File: config.mk
export PLATFORM = ihp-sg13g2
export DESIGN_NAME = alert_scheduler
export DESIGN_NICKNAME = d
export VERILOG_FILES = /design/src/rtl/alert_scheduler.sv
export SDC_FILE = /design/constraint.sdc
export NUM_CORES = 1
export LEC_CHECK = 0
export BUFFER_PORTS_ARGS = -buffer_cell sg13g2_buf_2
export CORE_MARGIN = 18
export CORE_UTILIZATION = 60
export DETAILED_ROUTE_END_ITERATION = 7
export MAX_ROUTING_LAYER = Metal4
export PLACE_DENSITY = 0.81
export SLEW_MARGIN = 20
export SYNTH_ARGS = -nofsm -noshare
export SYNTH_HDL_FRONTEND = slang
export SYNTH_SLANG_ARGS = --single-unit
export TNS_END_PERCENT = 10
File: constraint.sdc
create_clock -name clk -period 1.6 [get_ports clk]
set_input_delay 0.32 -clock clk [delete_from_list [all_inputs] [get_ports clk]]
set_output_delay 0.32 -clock clk [all_outputs]
set_load 0.01 [all_outputs]
File: src/rtl/alert_scheduler.sv
// Alert scheduler: grants one speaker channel at a time for a fixed-length slot
// with a square-wave tone, separated by silent gaps.
// Build option: define ALERT_FIXED_PRIORITY_EN for fixed priority arbitration
// (bit0 > bit1 > bit2). Without it, arbitration is round-robin.
module alert_scheduler #(
    parameter int unsigned SLOT_LEN = 1000,
    parameter int unsigned GAP_LEN  = 100,
    parameter int unsigned TONE_DIV = 50
) (
    input  logic       clk,
    input  logic       rst,
    input  logic       ena,
    input  logic [2:0] req,
    output logic [2:0] spk,
    output logic       tone,
    output logic       busy,
    output logic [1:0] grant_idx
);

    localparam logic [15:0] SlotLast = 16'(SLOT_LEN - 1);
    localparam logic [15:0] GapLast  = 16'(GAP_LEN - 1);
    localparam logic [15:0] DivLast  = 16'(TONE_DIV - 1);

    typedef enum logic [1:0] {StIdle, StPlay, StGap} state_t;

    state_t      r_state, w_state_nxt;
    logic [15:0] r_cnt, w_cnt_nxt;
    logic [15:0] r_tdiv, w_tdiv_nxt;
    logic        r_tone, w_tone_nxt;
    logic [1:0]  r_grant, w_grant_nxt;
    logic [1:0]  w_arb_idx;
    logic        w_hold;

    // Arbitration winner among the current requests (meaningful only when req != 0).
    always_comb begin
        w_arb_idx = 2'd0;
`ifdef ALERT_FIXED_PRIORITY_EN
        if (req[0])      w_arb_idx = 2'd0;
        else if (req[1]) w_arb_idx = 2'd1;
        else             w_arb_idx = 2'd2;
`else
        // Search starts just after the last granted channel.
        case (r_grant)
            2'd0: begin
                if (req[1])      w_arb_idx = 2'd1;
                else if (req[2]) w_arb_idx = 2'd2;
                else             w_arb_idx = 2'd0;
            end
            2'd1: begin
                if (req[2])      w_arb_idx = 2'd2;
                else if (req[0]) w_arb_idx = 2'd0;
                else             w_arb_idx = 2'd1;
            end
            default: begin
                if (req[0])      w_arb_idx = 2'd0;
                else if (req[1]) w_arb_idx = 2'd1;
                else             w_arb_idx = 2'd2;
            end
        endcase
`endif
    end

    // Request level of the channel currently holding the slot.
    always_comb begin
        case (r_grant)
            2'd0:    w_hold = req[0];
            2'd1:    w_hold = req[1];
            default: w_hold = req[2];
        endcase
    end

    // Next-state logic; nothing advances while ena is low.
    always_comb begin
        w_state_nxt = r_state;
        w_cnt_nxt   = r_cnt;
        w_tdiv_nxt  = r_tdiv;
        w_tone_nxt  = r_tone;
        w_grant_nxt = r_grant;
        if (ena) begin
            unique case (r_state)
                StIdle: begin
                    if (|req) begin
                        w_state_nxt = StPlay;
                        w_grant_nxt = w_arb_idx;
                        w_cnt_nxt   = 16'd0;
                        w_tdiv_nxt  = 16'd0;
                        w_tone_nxt  = 1'b0;
                    end
                end
                StPlay: begin
                    if (!w_hold || r_cnt == SlotLast) begin
                        w_state_nxt = StGap;
                        w_cnt_nxt   = 16'd0;
                        w_tdiv_nxt  = 16'd0;
                        w_tone_nxt  = 1'b0;
                    end else begin
                        w_cnt_nxt = r_cnt + 16'd1;
                        if (r_tdiv == DivLast) begin
                            w_tdiv_nxt = 16'd0;
                            w_tone_nxt = ~r_tone;
                        end else begin
                            w_tdiv_nxt = r_tdiv + 16'd1;
                        end
                    end
                end
                StGap: begin
                    if (r_cnt == GapLast) begin
                        w_cnt_nxt  = 16'd0;
                        w_tdiv_nxt = 16'd0;
                        w_tone_nxt = 1'b0;
                        if (|req) begin
                            w_state_nxt = StPlay;
                            w_grant_nxt = w_arb_idx;
                        end else begin
                            w_state_nxt = StIdle;
                        end
                    end else begin
                        w_cnt_nxt = r_cnt + 16'd1;
                    end
                end
                default: begin
                    w_state_nxt = StIdle;
                    w_cnt_nxt   = 16'd0;
                    w_tdiv_nxt  = 16'd0;
                    w_tone_nxt  = 1'b0;
                end
            endcase
        end
    end

    // State registers; grant_idx resets to 2 so the first grant lands on channel 0.
    always_ff @(posedge clk or posedge rst) begin
        if (rst) begin
            r_state <= StIdle;
            r_cnt   <= 16'd0;
            r_tdiv  <= 16'd0;
            r_tone  <= 1'b0;
            r_grant <= 2'd2;
        end else begin
            r_state <= w_state_nxt;
            r_cnt   <= w_cnt_nxt;
            r_tdiv  <= w_tdiv_nxt;
            r_tone  <= w_tone_nxt;
            r_grant <= w_grant_nxt;
        end
    end

    // Outputs decode from registers only, so reset silences them without a clock.
    always_comb begin
        spk = 3'b000;
        if (r_state == StPlay) begin
            case (r_grant)
                2'd0:    spk = 3'b001;
                2'd1:    spk = 3'b010;
                default: spk = 3'b100;
            endcase
        end
        tone      = r_tone & (r_state == StPlay);
        busy      = (r_state != StIdle);
        grant_idx = r_grant;
    end

endmodule

==> results.py, run 1 <==
metrics = {
    "clocking": {
        "numCtsBuffers": 9,
        "clock-root-buffer": "buf_4",
        "htreeDepth": 3,
        "cts_tree": "done",
        "clk_latency_ps": 230,
        "path_clk_slew_ps": 40,
        "ctsLongestPathBuffers": 2,
        "ctsResizeCount": 0,
        "cts_sinks": 37,
    },
    "routing": {
        "routed_wl_um": 6770,
        "wire_per_inst_um": 23.1,
        "drt_iter0_drc": 112,
        "drtPass1Iterations": 4,
        "routed_via_density": 6.71,
        "ant_nets": 0,
        "vias": 1965,
        "drc": 0,
    },
    "min_path": {
        "hold_path_class": "register to register",
        "hold_depth": 2,
        "hold-path-endpoint": "r_tdiv[5]",
        "hold_start": "r_tdiv[5]",
    },
    "timing": {
        "skew_ps": 3.16,
        "drv_fanout": 0,
        "fmax_mhz": 678,
        "min_period_ps": 1470,
        "hold_viol_final": 0,
        "finalCritPeriodShare_pct": 92.2,
        "fin_setup_tns_ps": 0,
        "rsz0062_at_grt": "no",
        "slew-limit-headroom_pct": 89.5,
        "fin_ws_ps": 125,
        "worst_slew_pin_slew_ps": 264,
        "drv_slew": 0,
        "setup-violations-final": 0,
    },
    "synth": {
        "yosys-top-cells-area": "dfrbpq_1 47%, o21ai_1 6.4%, nand4_1 5.4%, a21oi_1 4.7%, nor2_1 4.0%",
        "syn_area_um2": 3850,
        "ys_seq_area_share_pct": 47.1,
        "syn-num-nets": 259,
        "synth.top_cell.area_share_pct": 47.1,
        "yosysWarnings": 1,
        "syn_avg_cell_area_um2": 15.2,
        "synthFlopType": "dfrbpq_1",
        "syn-instance-count": 253,
        "synth_seq_cells": 37,
        "yosys.area.top_type": "dfrbpq_1",
        "synth_cell_types": 29,
    },
    "floorplan": {
        "taps": 0,
        "dieArea_um2": 13500,
        "die_h_um": 116,
        "fp.coreArea_um2": 6020,
        "pin_count": 13,
        "core.rowCount": 20,
        "die_w_um": 116,
        "initial_core_util_pct": 63.9,
    },
    "final_layout": {
        "post_route_cells_drive_above_1_share_pct": 8.87,
        "antenna_cells_inserted": 0,
        "nNetsFinal": 298,
        "finish.utilization_pct": 70.1,
        "fill_cells": 286,
        "regArea_um2": 1810,
        "syn2layout_area_growth_pct": 9.56,
        "multi_input_area_um2": 1880,
    },
    "pwr": {
        "vdd_ir_drop_max_v": 0.00852,
        "powerDensity_nw_per_um2": 581,
        "power_leakage_nw": 132,
    },
    "setup_path": {
        "cp.required_ps": 1710,
        "arrival_ps": 1590,
        "crit_type": "register to register",
        "cp-end-kind": "register",
        "rr_endpoint": "grant_idx[0]",
        "worstPathMaxFanout": 5,
        "rr_worst_depth": 6,
        "reg2reg_from": "r_cnt[11]",
        "r2r_setup_slack_ps": 130,
        "startpoint_type": "register",
    },
    "grt": {
        "track_usage_pct": 10.2,
        "grt-ovfl-total": 0,
        "antenna_found_initial": 0,
        "grt_max_degree": 9,
        "grt_pass1_wl_um": 11300,
        "grt_pass1_vias": 1968,
    },
    "placement": {
        "io_buffers": 12,
        "pre_cts_slack_ps": 85.4,
        "place_hpwl_um": 5040,
        "gp_congestion": 0.647,
    },
    "outcome": {
        "status": "completed",
    },
    "flow_run": {
        "max-cap-violations": 0,
    },
}
[repair_timing]
item	in CTS	in global routing
endpoints found under the setup margin	0	3
hold buffers	0	0
setup buffers	0	1
[power breakdown]
group	total [mW]	switching (mW)	internal (mW)
Sequential	1.47	0.0881	1.38
Combinational	0.551	0.345	0.206
Clock	0.429	0.218	0.212
[cell usage in the layout, fill, tap and decap left out, types with 8 or more instances in the layout]
master / synthesis / routed
nor3_1: 10 / 10
buf_1: 5 / 23
nand4_1: 19 / 19
a21oi_1: 20 / 20
dfrbpq_1: 37 / 37
nor4_1: 10 / 10
buf_2: 4 / 14
inv_1: 16 / 19
nand2_1: 18 / 18
o21ai_1: 27 / 27
a21o_1: 12 / 12
nor2_1: 21 / 21
buf_4: 0 / 9
nand3_1: 8 / 8
[kinds of logic after synthesis]
kind of cell,Yosys count,synth area share (%)
multiplexers,2,0.942
AO/OA/AOI/OAI,64,16.5
buffers and inverters,25,4.15
AND/OR/NAND/NOR,117,28.3
flip-flops,37,47.1
XOR/XNOR,8,3.01
[sequential cells by signal (all words and copies together) (netlist names)]
name       count
r_state        2
r_tone         1
r_tdiv        16
r_cnt         16
grant_idx      2
[Yosys cell counts, types with 4 or more instances]
library cell  instances
xor2_1                6
nand2b_1              4
or2_1                 5
dfrbpq_1             37
buf_1                 5
nand4_1              19
a21oi_1              20
nor3_1               10
inv_1                16
nand3_1               8
a22oi_1               4
nor4_1               10
o21ai_1              27
nor2b_1               5
a21o_1               12
nand2_1              18
and2_1                7
nor2_1               21
buf_2                 4
[worst max-delay path, cell delays in order, from the launching register on]
cell and delay (ps):
dfrbpq_1 220, nor4_2 170, nand4_1 180, o21ai_1 200, nand4_1 270, mux2_1 180
or3_1 140
[layout make-up]
cell class	instances	share of cell area [%]
inverters	16	2.06
clock inverters	3	0.387
multi-input cells	191	44.5
repair buffers	37	6.96
flip-flops and latches	37	42.9
clock buffers	9	3.10
[stage by stage]
stage          hold slack (ps)  instance area [um^2]  std cells  power (mW)
2_1_floorplan              277                  3850        253        1.84
3_3_place_gp               315                  4060        280        2.01
3_5_place_dp               320                  4060        280        2.03
4_1_cts                    338                  4210        292        2.46
5_1_grt                    342                  4220        293        2.59
6_report                   337                  4220        293        2.45
[worst max path at each step]
| stage | startpoint | end | slack [ps] | cells after the start |
|---|---|---|---|---|
| 3_3_place_gp | req[1] | r_tdiv[6] | 90 | 8 |
| 5_1_grt | r_cnt[11] | r_tdiv[2] | 1 | 7 |
| 6_report | r_cnt[11] | grant_idx[0] | 130 | 6 |
| 2_1_floorplan | r_cnt[10] | grant_idx[0] | 320 | 6 |
| 4_1_cts | r_cnt[1] | r_tdiv[2] | 130 | 7 |
| 3_5_place_dp | req[1] | r_tdiv[2] | 90 | 8 |
[layer usage]
layer / up-vias / wire [um] / global-route usage, %
Metal3: 52 / 3230 / 12.1
Metal1: 1016 / - / -
Metal4: 0 / 249 / 0.174
Metal2: 897 / 3290 / 17.7
Metal5: - / 0 / -
Note: power is estimated with default switching activity, not from simulation.
==> run 2: changes to the inputs <==
Settings changed: PLACE_DENSITY 0.81 to 0.84.
==> results.py, run 2 (synthesized netlist as in run 1, its figures left out) <==
metrics = {
    "outcome": {
        "status": "completed",
    },
    "timing": {
        "drv_slew": 0,
        "min_period_ps": 1440,
        "hold_viol_final": 0,
        "setup-violations-final": 0,
        "finalCritPeriodShare_pct": 89.8,
        "slew-limit-headroom_pct": 89.8,
        "skew_ps": 4.82,
        "holdWs_ps": 322,
        "worst_slew_pin_slew_ps": 255,
        "rsz0062_at_grt": "no",
        "fin_setup_tns_ps": 0,
        "fmax_mhz": 696,
        "drv_fanout": 0,
        "fin_ws_ps": 163,
    },
    "clocking": {
        "htreeDepth": 3,
        "clk_latency_ps": 220,
        "numCtsBuffers": 9,
        "ctsResizeCount": 0,
        "postCtsSetupRepairBufs": 0,
        "ctsLongestPathBuffers": 2,
        "cts_sinks": 37,
        "cts_tree": "done",
        "clock-root-buffer": "buf_4",
        "path_clk_slew_ps": 40,
        "holdBufCountCts": 0,
    },
    "final_layout": {
        "instances_no_fill": 292,
        "mostFrequentLayoutCells": "37 x dfrbpq_1, 27 x o21ai_1, 21 x nor2_1, 21 x buf_1, 20 x a21oi_1",
        "fill_cells": 312,
        "nNetsFinal": 297,
        "antenna_cells_inserted": 0,
        "reg.largest.list": "r_cnt: 16 flops, r_tdiv: 16 flops",
        "finish.utilization_pct": 70.1,
        "final_common_cell": "dfrbpq_1",
        "syn2layout_area_growth_pct": 9.56,
        "post_route_cells_drive_above_1_share_pct": 9.25,
    },
    "floorplan": {
        "taps": 0,
        "core.rowCount": 20,
        "pin_count": 13,
        "die_h_um": 116,
        "fp.coreArea_um2": 6020,
        "die_w_um": 116,
        "initial_core_util_pct": 63.9,
        "dieArea_um2": 13500,
    },
    "placement": {
        "gp_congestion": 0.655,
        "pre_cts_slack_ps": 181,
        "dp.cells": 280,
        "place_hpwl_um": 4900,
        "io_buffers": 12,
    },
    "routing": {
        "routed_via_density": 6.50,
        "drt-metal2-wl_um": 2950,
        "drc": 0,
        "metal4WireLength_um": 193,
        "vias": 1897,
        "routed_wl_um": 6410,
        "ant_nets": 0,
        "drtPass1Iterations": 4,
        "wl_metal3_um": 3260,
        "drt_iter0_drc": 117,
        "wire_per_inst_um": 21.9,
    },
    "grt": {
        "grt_max_degree": 9,
        "grt-ovfl-total": 0,
        "use_metal3_pct": 11.8,
        "use_metal4_pct": 0,
        "use_metal2_pct": 16.6,
        "top_usage_layer": "Metal2",
        "track_usage_pct": 9.70,
        "antenna_found_initial": 0,
        "grt_pass1_vias": 1922,
        "grt_pass1_wl_um": 10700,
    },
    "min_path": {
        "hold_path_class": "register to register",
        "hold-path-endpoint": "r_tone",
        "hold_start": "r_tone",
        "hold_depth": 2,
    },
    "setup_path": {
        "rr_worst_depth": 6,
        "reg2reg_from": "r_cnt[10]",
        "rr_endpoint": "grant_idx[0]",
        "startpoint_type": "register",
        "arrival_ps": 1540,
        "cp-end-kind": "register",
        "worstPathMaxFanout": 7,
        "crit_type": "register to register",
        "crit_path_start": "r_cnt[10]",
        "cp.required_ps": 1710,
        "r2r_setup_slack_ps": 160,
    },
    "flow_run": {
        "max-cap-violations": 0,
    },
    "pwr": {
        "power_leakage_nw": 129,
        "vdd_ir_drop_max_v": 0.00446,
        "powerDensity_nw_per_um2": 578,
    },
}
[run 2: cell type report]
type	instances	area [um^2]	area share (%)
Multi-Input combinational cell	191	1880	44.5
Sequential cell	37	1810	42.9
Timing Repair Buffer	36	294	6.96
Clock buffer	9	131	3.10
Inverter	16	87.1	2.06
Clock inverter	3	16.3	0.387
[run 2: worst max-delay path by stage]
stage                     depth (start not counted)           end
after floorplan                                   6  grant_idx[0]
after global placement                            6  grant_idx[0]
after detailed placement                          6  grant_idx[0]
after CTS                                         6  grant_idx[0]
after global routing                              6  grant_idx[0]
final                                             6  grant_idx[0]
[run 2: critical path, cell delays in order (launching register included)]
cell and delay, ps:
dfrbpq_1 230, nor4_2 180, nand4_1 150, o21ai_1 200, nand4_1 240, mux2_1 180, or3_1 140
[run 2: layer usage]
| layer | part of all wire, % | up-vias |
|---|---|---|
| Metal1 | - | 1013 |
| Metal2 | 46 | 843 |
| Metal5 | 0 | - |
| Metal3 | 51 | 41 |
| Metal4 | 3.0 | 0 |
[run 2: through the flow]
| step | total power, mW | instance area, um^2 |
|---|---|---|
| finish | 2.44 | 4220 |
| floorplan | 1.84 | 3850 |
| global placement | 2.01 | 4070 |
| CTS | 2.44 | 4220 |
| detailed placement | 2.02 | 4070 |
| global route | 2.56 | 4220 |
[run 2: where the power goes]
group | internal [mW] | switching (mW)
clock network | 0.211 | 0.208
registers | 1.38 | 0.0843
logic | 0.210 | 0.342
total | 1.81 | 0.634
==> run 3: changes to the inputs <==
Settings changed: ABC_AREA from default to 1.
==> results.py, run 3 <==
metrics = {
    "timing": {
        "drv_fanout": 0,
        "drv_slew": 0,
        "finalCritPeriodShare_pct": 80.6,
        "worst_slew_pin_slew_ps": 201,
        "slew-limit-headroom_pct": 92.0,
        "setup-violations-final": 0,
        "fin_setup_tns_ps": 0,
        "hold_viol_final": 0,
        "skew_ps": 6.56,
        "fmax_mhz": 776,
        "holdWs_ps": 304,
        "rsz0062_at_grt": "no",
        "min_period_ps": 1290,
    },
    "setup_path": {
        "r2r_setup_slack_ps": 310,
        "cp-endpoint": "r_tdiv[15]",
        "cp-end-kind": "register",
        "cp.required_ps": 1700,
        "worstPathMaxFanout": 7,
        "crit_type": "register to register",
        "reg2reg_from": "r_cnt[14]",
        "rr_endpoint": "r_tdiv[15]",
        "rr_worst_depth": 10,
        "startpoint_type": "register",
        "arrival_ps": 1390,
        "crit_path_start": "r_cnt[14]",
    },
    "floorplan": {
        "dieArea_um2": 13300,
        "fp.coreArea_um2": 5950,
        "die_h_um": 115,
        "core.rowCount": 20,
        "die_w_um": 115,
        "pin_count": 13,
        "taps": 0,
        "initial_core_util_pct": 63.3,
    },
    "pwr": {
        "powerDensity_nw_per_um2": 577,
        "power_leakage_nw": 134,
        "vdd_ir_drop_max_v": 0.00599,
    },
    "routing": {
        "ant_nets": 0,
        "wl_metal3_um": 2190,
        "routed_via_density": 5.67,
        "drtPass1Iterations": 4,
        "drc": 0,
        "wire_per_inst_um": 18.7,
        "drt-metal2-wl_um": 3170,
        "vias": 1651,
        "metal4WireLength_um": 89,
        "routed_wl_um": 5450,
        "drt_iter0_drc": 69,
    },
    "synth": {
        "syn_avg_cell_area_um2": 14.4,
        "synth_cell_types": 27,
        "syn-num-nets": 268,
        "synth_seq_cells": 37,
        "syn-instance-count": 262,
        "synthMostInstantiatedCell": "dfrbpq_1",
        "syn_area_um2": 3760,
        "yosysWarnings": 1,
        "ys_seq_area_share_pct": 48.1,
        "yosys-top-cells-count": "37 x dfrbpq_1, 33 x inv_1, 32 x nand2_1",
        "synthFlopType": "dfrbpq_1",
        "synth.top_cell.area_share_pct": 48.1,
        "yosys-top-cells-area": "dfrbpq_1 48%, nand2_1 6.2%, nor2_1 5.6%, nor3_1 5.3%, inv_1 4.8%",
        "yosys.area.top_type": "dfrbpq_1",
    },
    "final_layout": {
        "reg.largest.list": "r_cnt: 16 flops, r_tdiv: 16 flops",
        "final_common_cell": "dfrbpq_1",
        "instances_no_fill": 291,
        "post_route_cells_drive_above_1_share_pct": 21.6,
        "syn2layout_area_growth_pct": 7.28,
        "nNetsFinal": 296,
        "antenna_cells_inserted": 0,
        "mostFrequentLayoutCells": "37 x dfrbpq_1, 36 x inv_1, 32 x nand2_1",
    },
    "grt": {
        "use_metal2_pct": 16.4,
        "antenna_found_initial": 0,
        "grt_max_degree": 9,
        "grt_pass1_wl_um": 9510,
        "grt-ovfl-total": 0,
        "use_metal3_pct": 9.30,
        "track_usage_pct": 8.69,
        "use_metal4_pct": 0.106,
        "top_usage_layer": "Metal2",
        "grt_pass1_vias": 1711,
    },
    "clocking": {
        "clk_latency_ps": 220,
        "path_clk_slew_ps": 40,
        "postCtsSetupRepairBufs": 0,
        "cts_sinks": 37,
        "clock-root-buffer": "buf_4",
        "holdBufCountCts": 0,
        "cts_tree": "done",
        "ctsResizeCount": 0,
        "ctsLongestPathBuffers": 2,
        "htreeDepth": 3,
        "numCtsBuffers": 9,
    },
    "placement": {
        "gp_congestion": 0.537,
        "dp.cells": 279,
        "place_hpwl_um": 4370,
        "io_buffers": 12,
    },
    "flow_run": {
        "max-cap-violations": 0,
    },
    "min_path": {
        "hold_path_class": "register to register",
    },
    "outcome": {
        "status": "completed",
    },
}
## run 3: metrics by stage
step                      total power [mW]  worst slack [ps]  area [um^2]  utilization [%]
after global placement                1.92               251         3890             65.4
final                                 2.33               311         4040             67.9
after CTS                             2.34               307         4040             67.9
after global routing                  2.44               146         4040             67.9
after detailed placement              1.93               225         3890             65.4
after floorplan                       1.81               429         3760                -
## run 3: final cells by class
cell class              count  area, um^2
flip-flops and latches     37        1810
multi-input cells         182        1660
fillers                   319        1910
clock buffers               9         131
repair buffers             20         189
inverters                  40         230
clock inverters             3        16.3
## run 3: per-layer routing
| metal | part of all wire [%] | vias to the layer above |
|---|---|---|
| Metal1 | - | 926 |
| Metal2 | 58 | 712 |
| Metal3 | 40 | 13 |
| Metal4 | 1.6 | 0 |
| Metal5 | 0 | - |
## run 3: kinds of logic (layout without fill, tap and decap cells)
group	after synthesis	after routing	share of synthesized area (%)
xor+xnor	2	2	0.771
buf+inv	43	72	7.76
flops	37	37	48.1
simple gates	151	151	36.0
compound gates	29	29	7.28
## run 3: critical path, cell delays in order (launching register included)
cell,delay (ps)
dfrbpq_1,210
nor2_1,70
nand2_1,70
nor2_2,90
nand2_2,70
a21oi_2,130
buf_1,190
nand4_1,160
nand2_1,60
nand2_1,60
nor2b_1,50
## run 3: power breakdown
part / internal (mW) / switching, mW
Clock: 0.211 / 0.198
Sequential: 1.39 / 0.0659
Combinational: 0.157 / 0.304
Total: 1.76 / 0.569
## run 3: worst min path at each step
| stage | from | to | slack, ps | depth (start not counted) |
|---|---|---|---|---|
| 2_1_floorplan | r_tdiv[13] | r_tdiv[13] | 260 | 2 |
| 3_3_place_gp | r_tdiv[13] | r_tdiv[13] | 290 | 2 |
| 3_5_place_dp | r_tdiv[13] | r_tdiv[13] | 290 | 2 |
| 4_1_cts | r_tdiv[13] | r_tdiv[13] | 300 | 2 |
| 5_1_grt | r_tdiv[11] | r_tdiv[11] | 320 | 2 |
| 6_report | r_tdiv[13] | r_tdiv[13] | 300 | 2 |
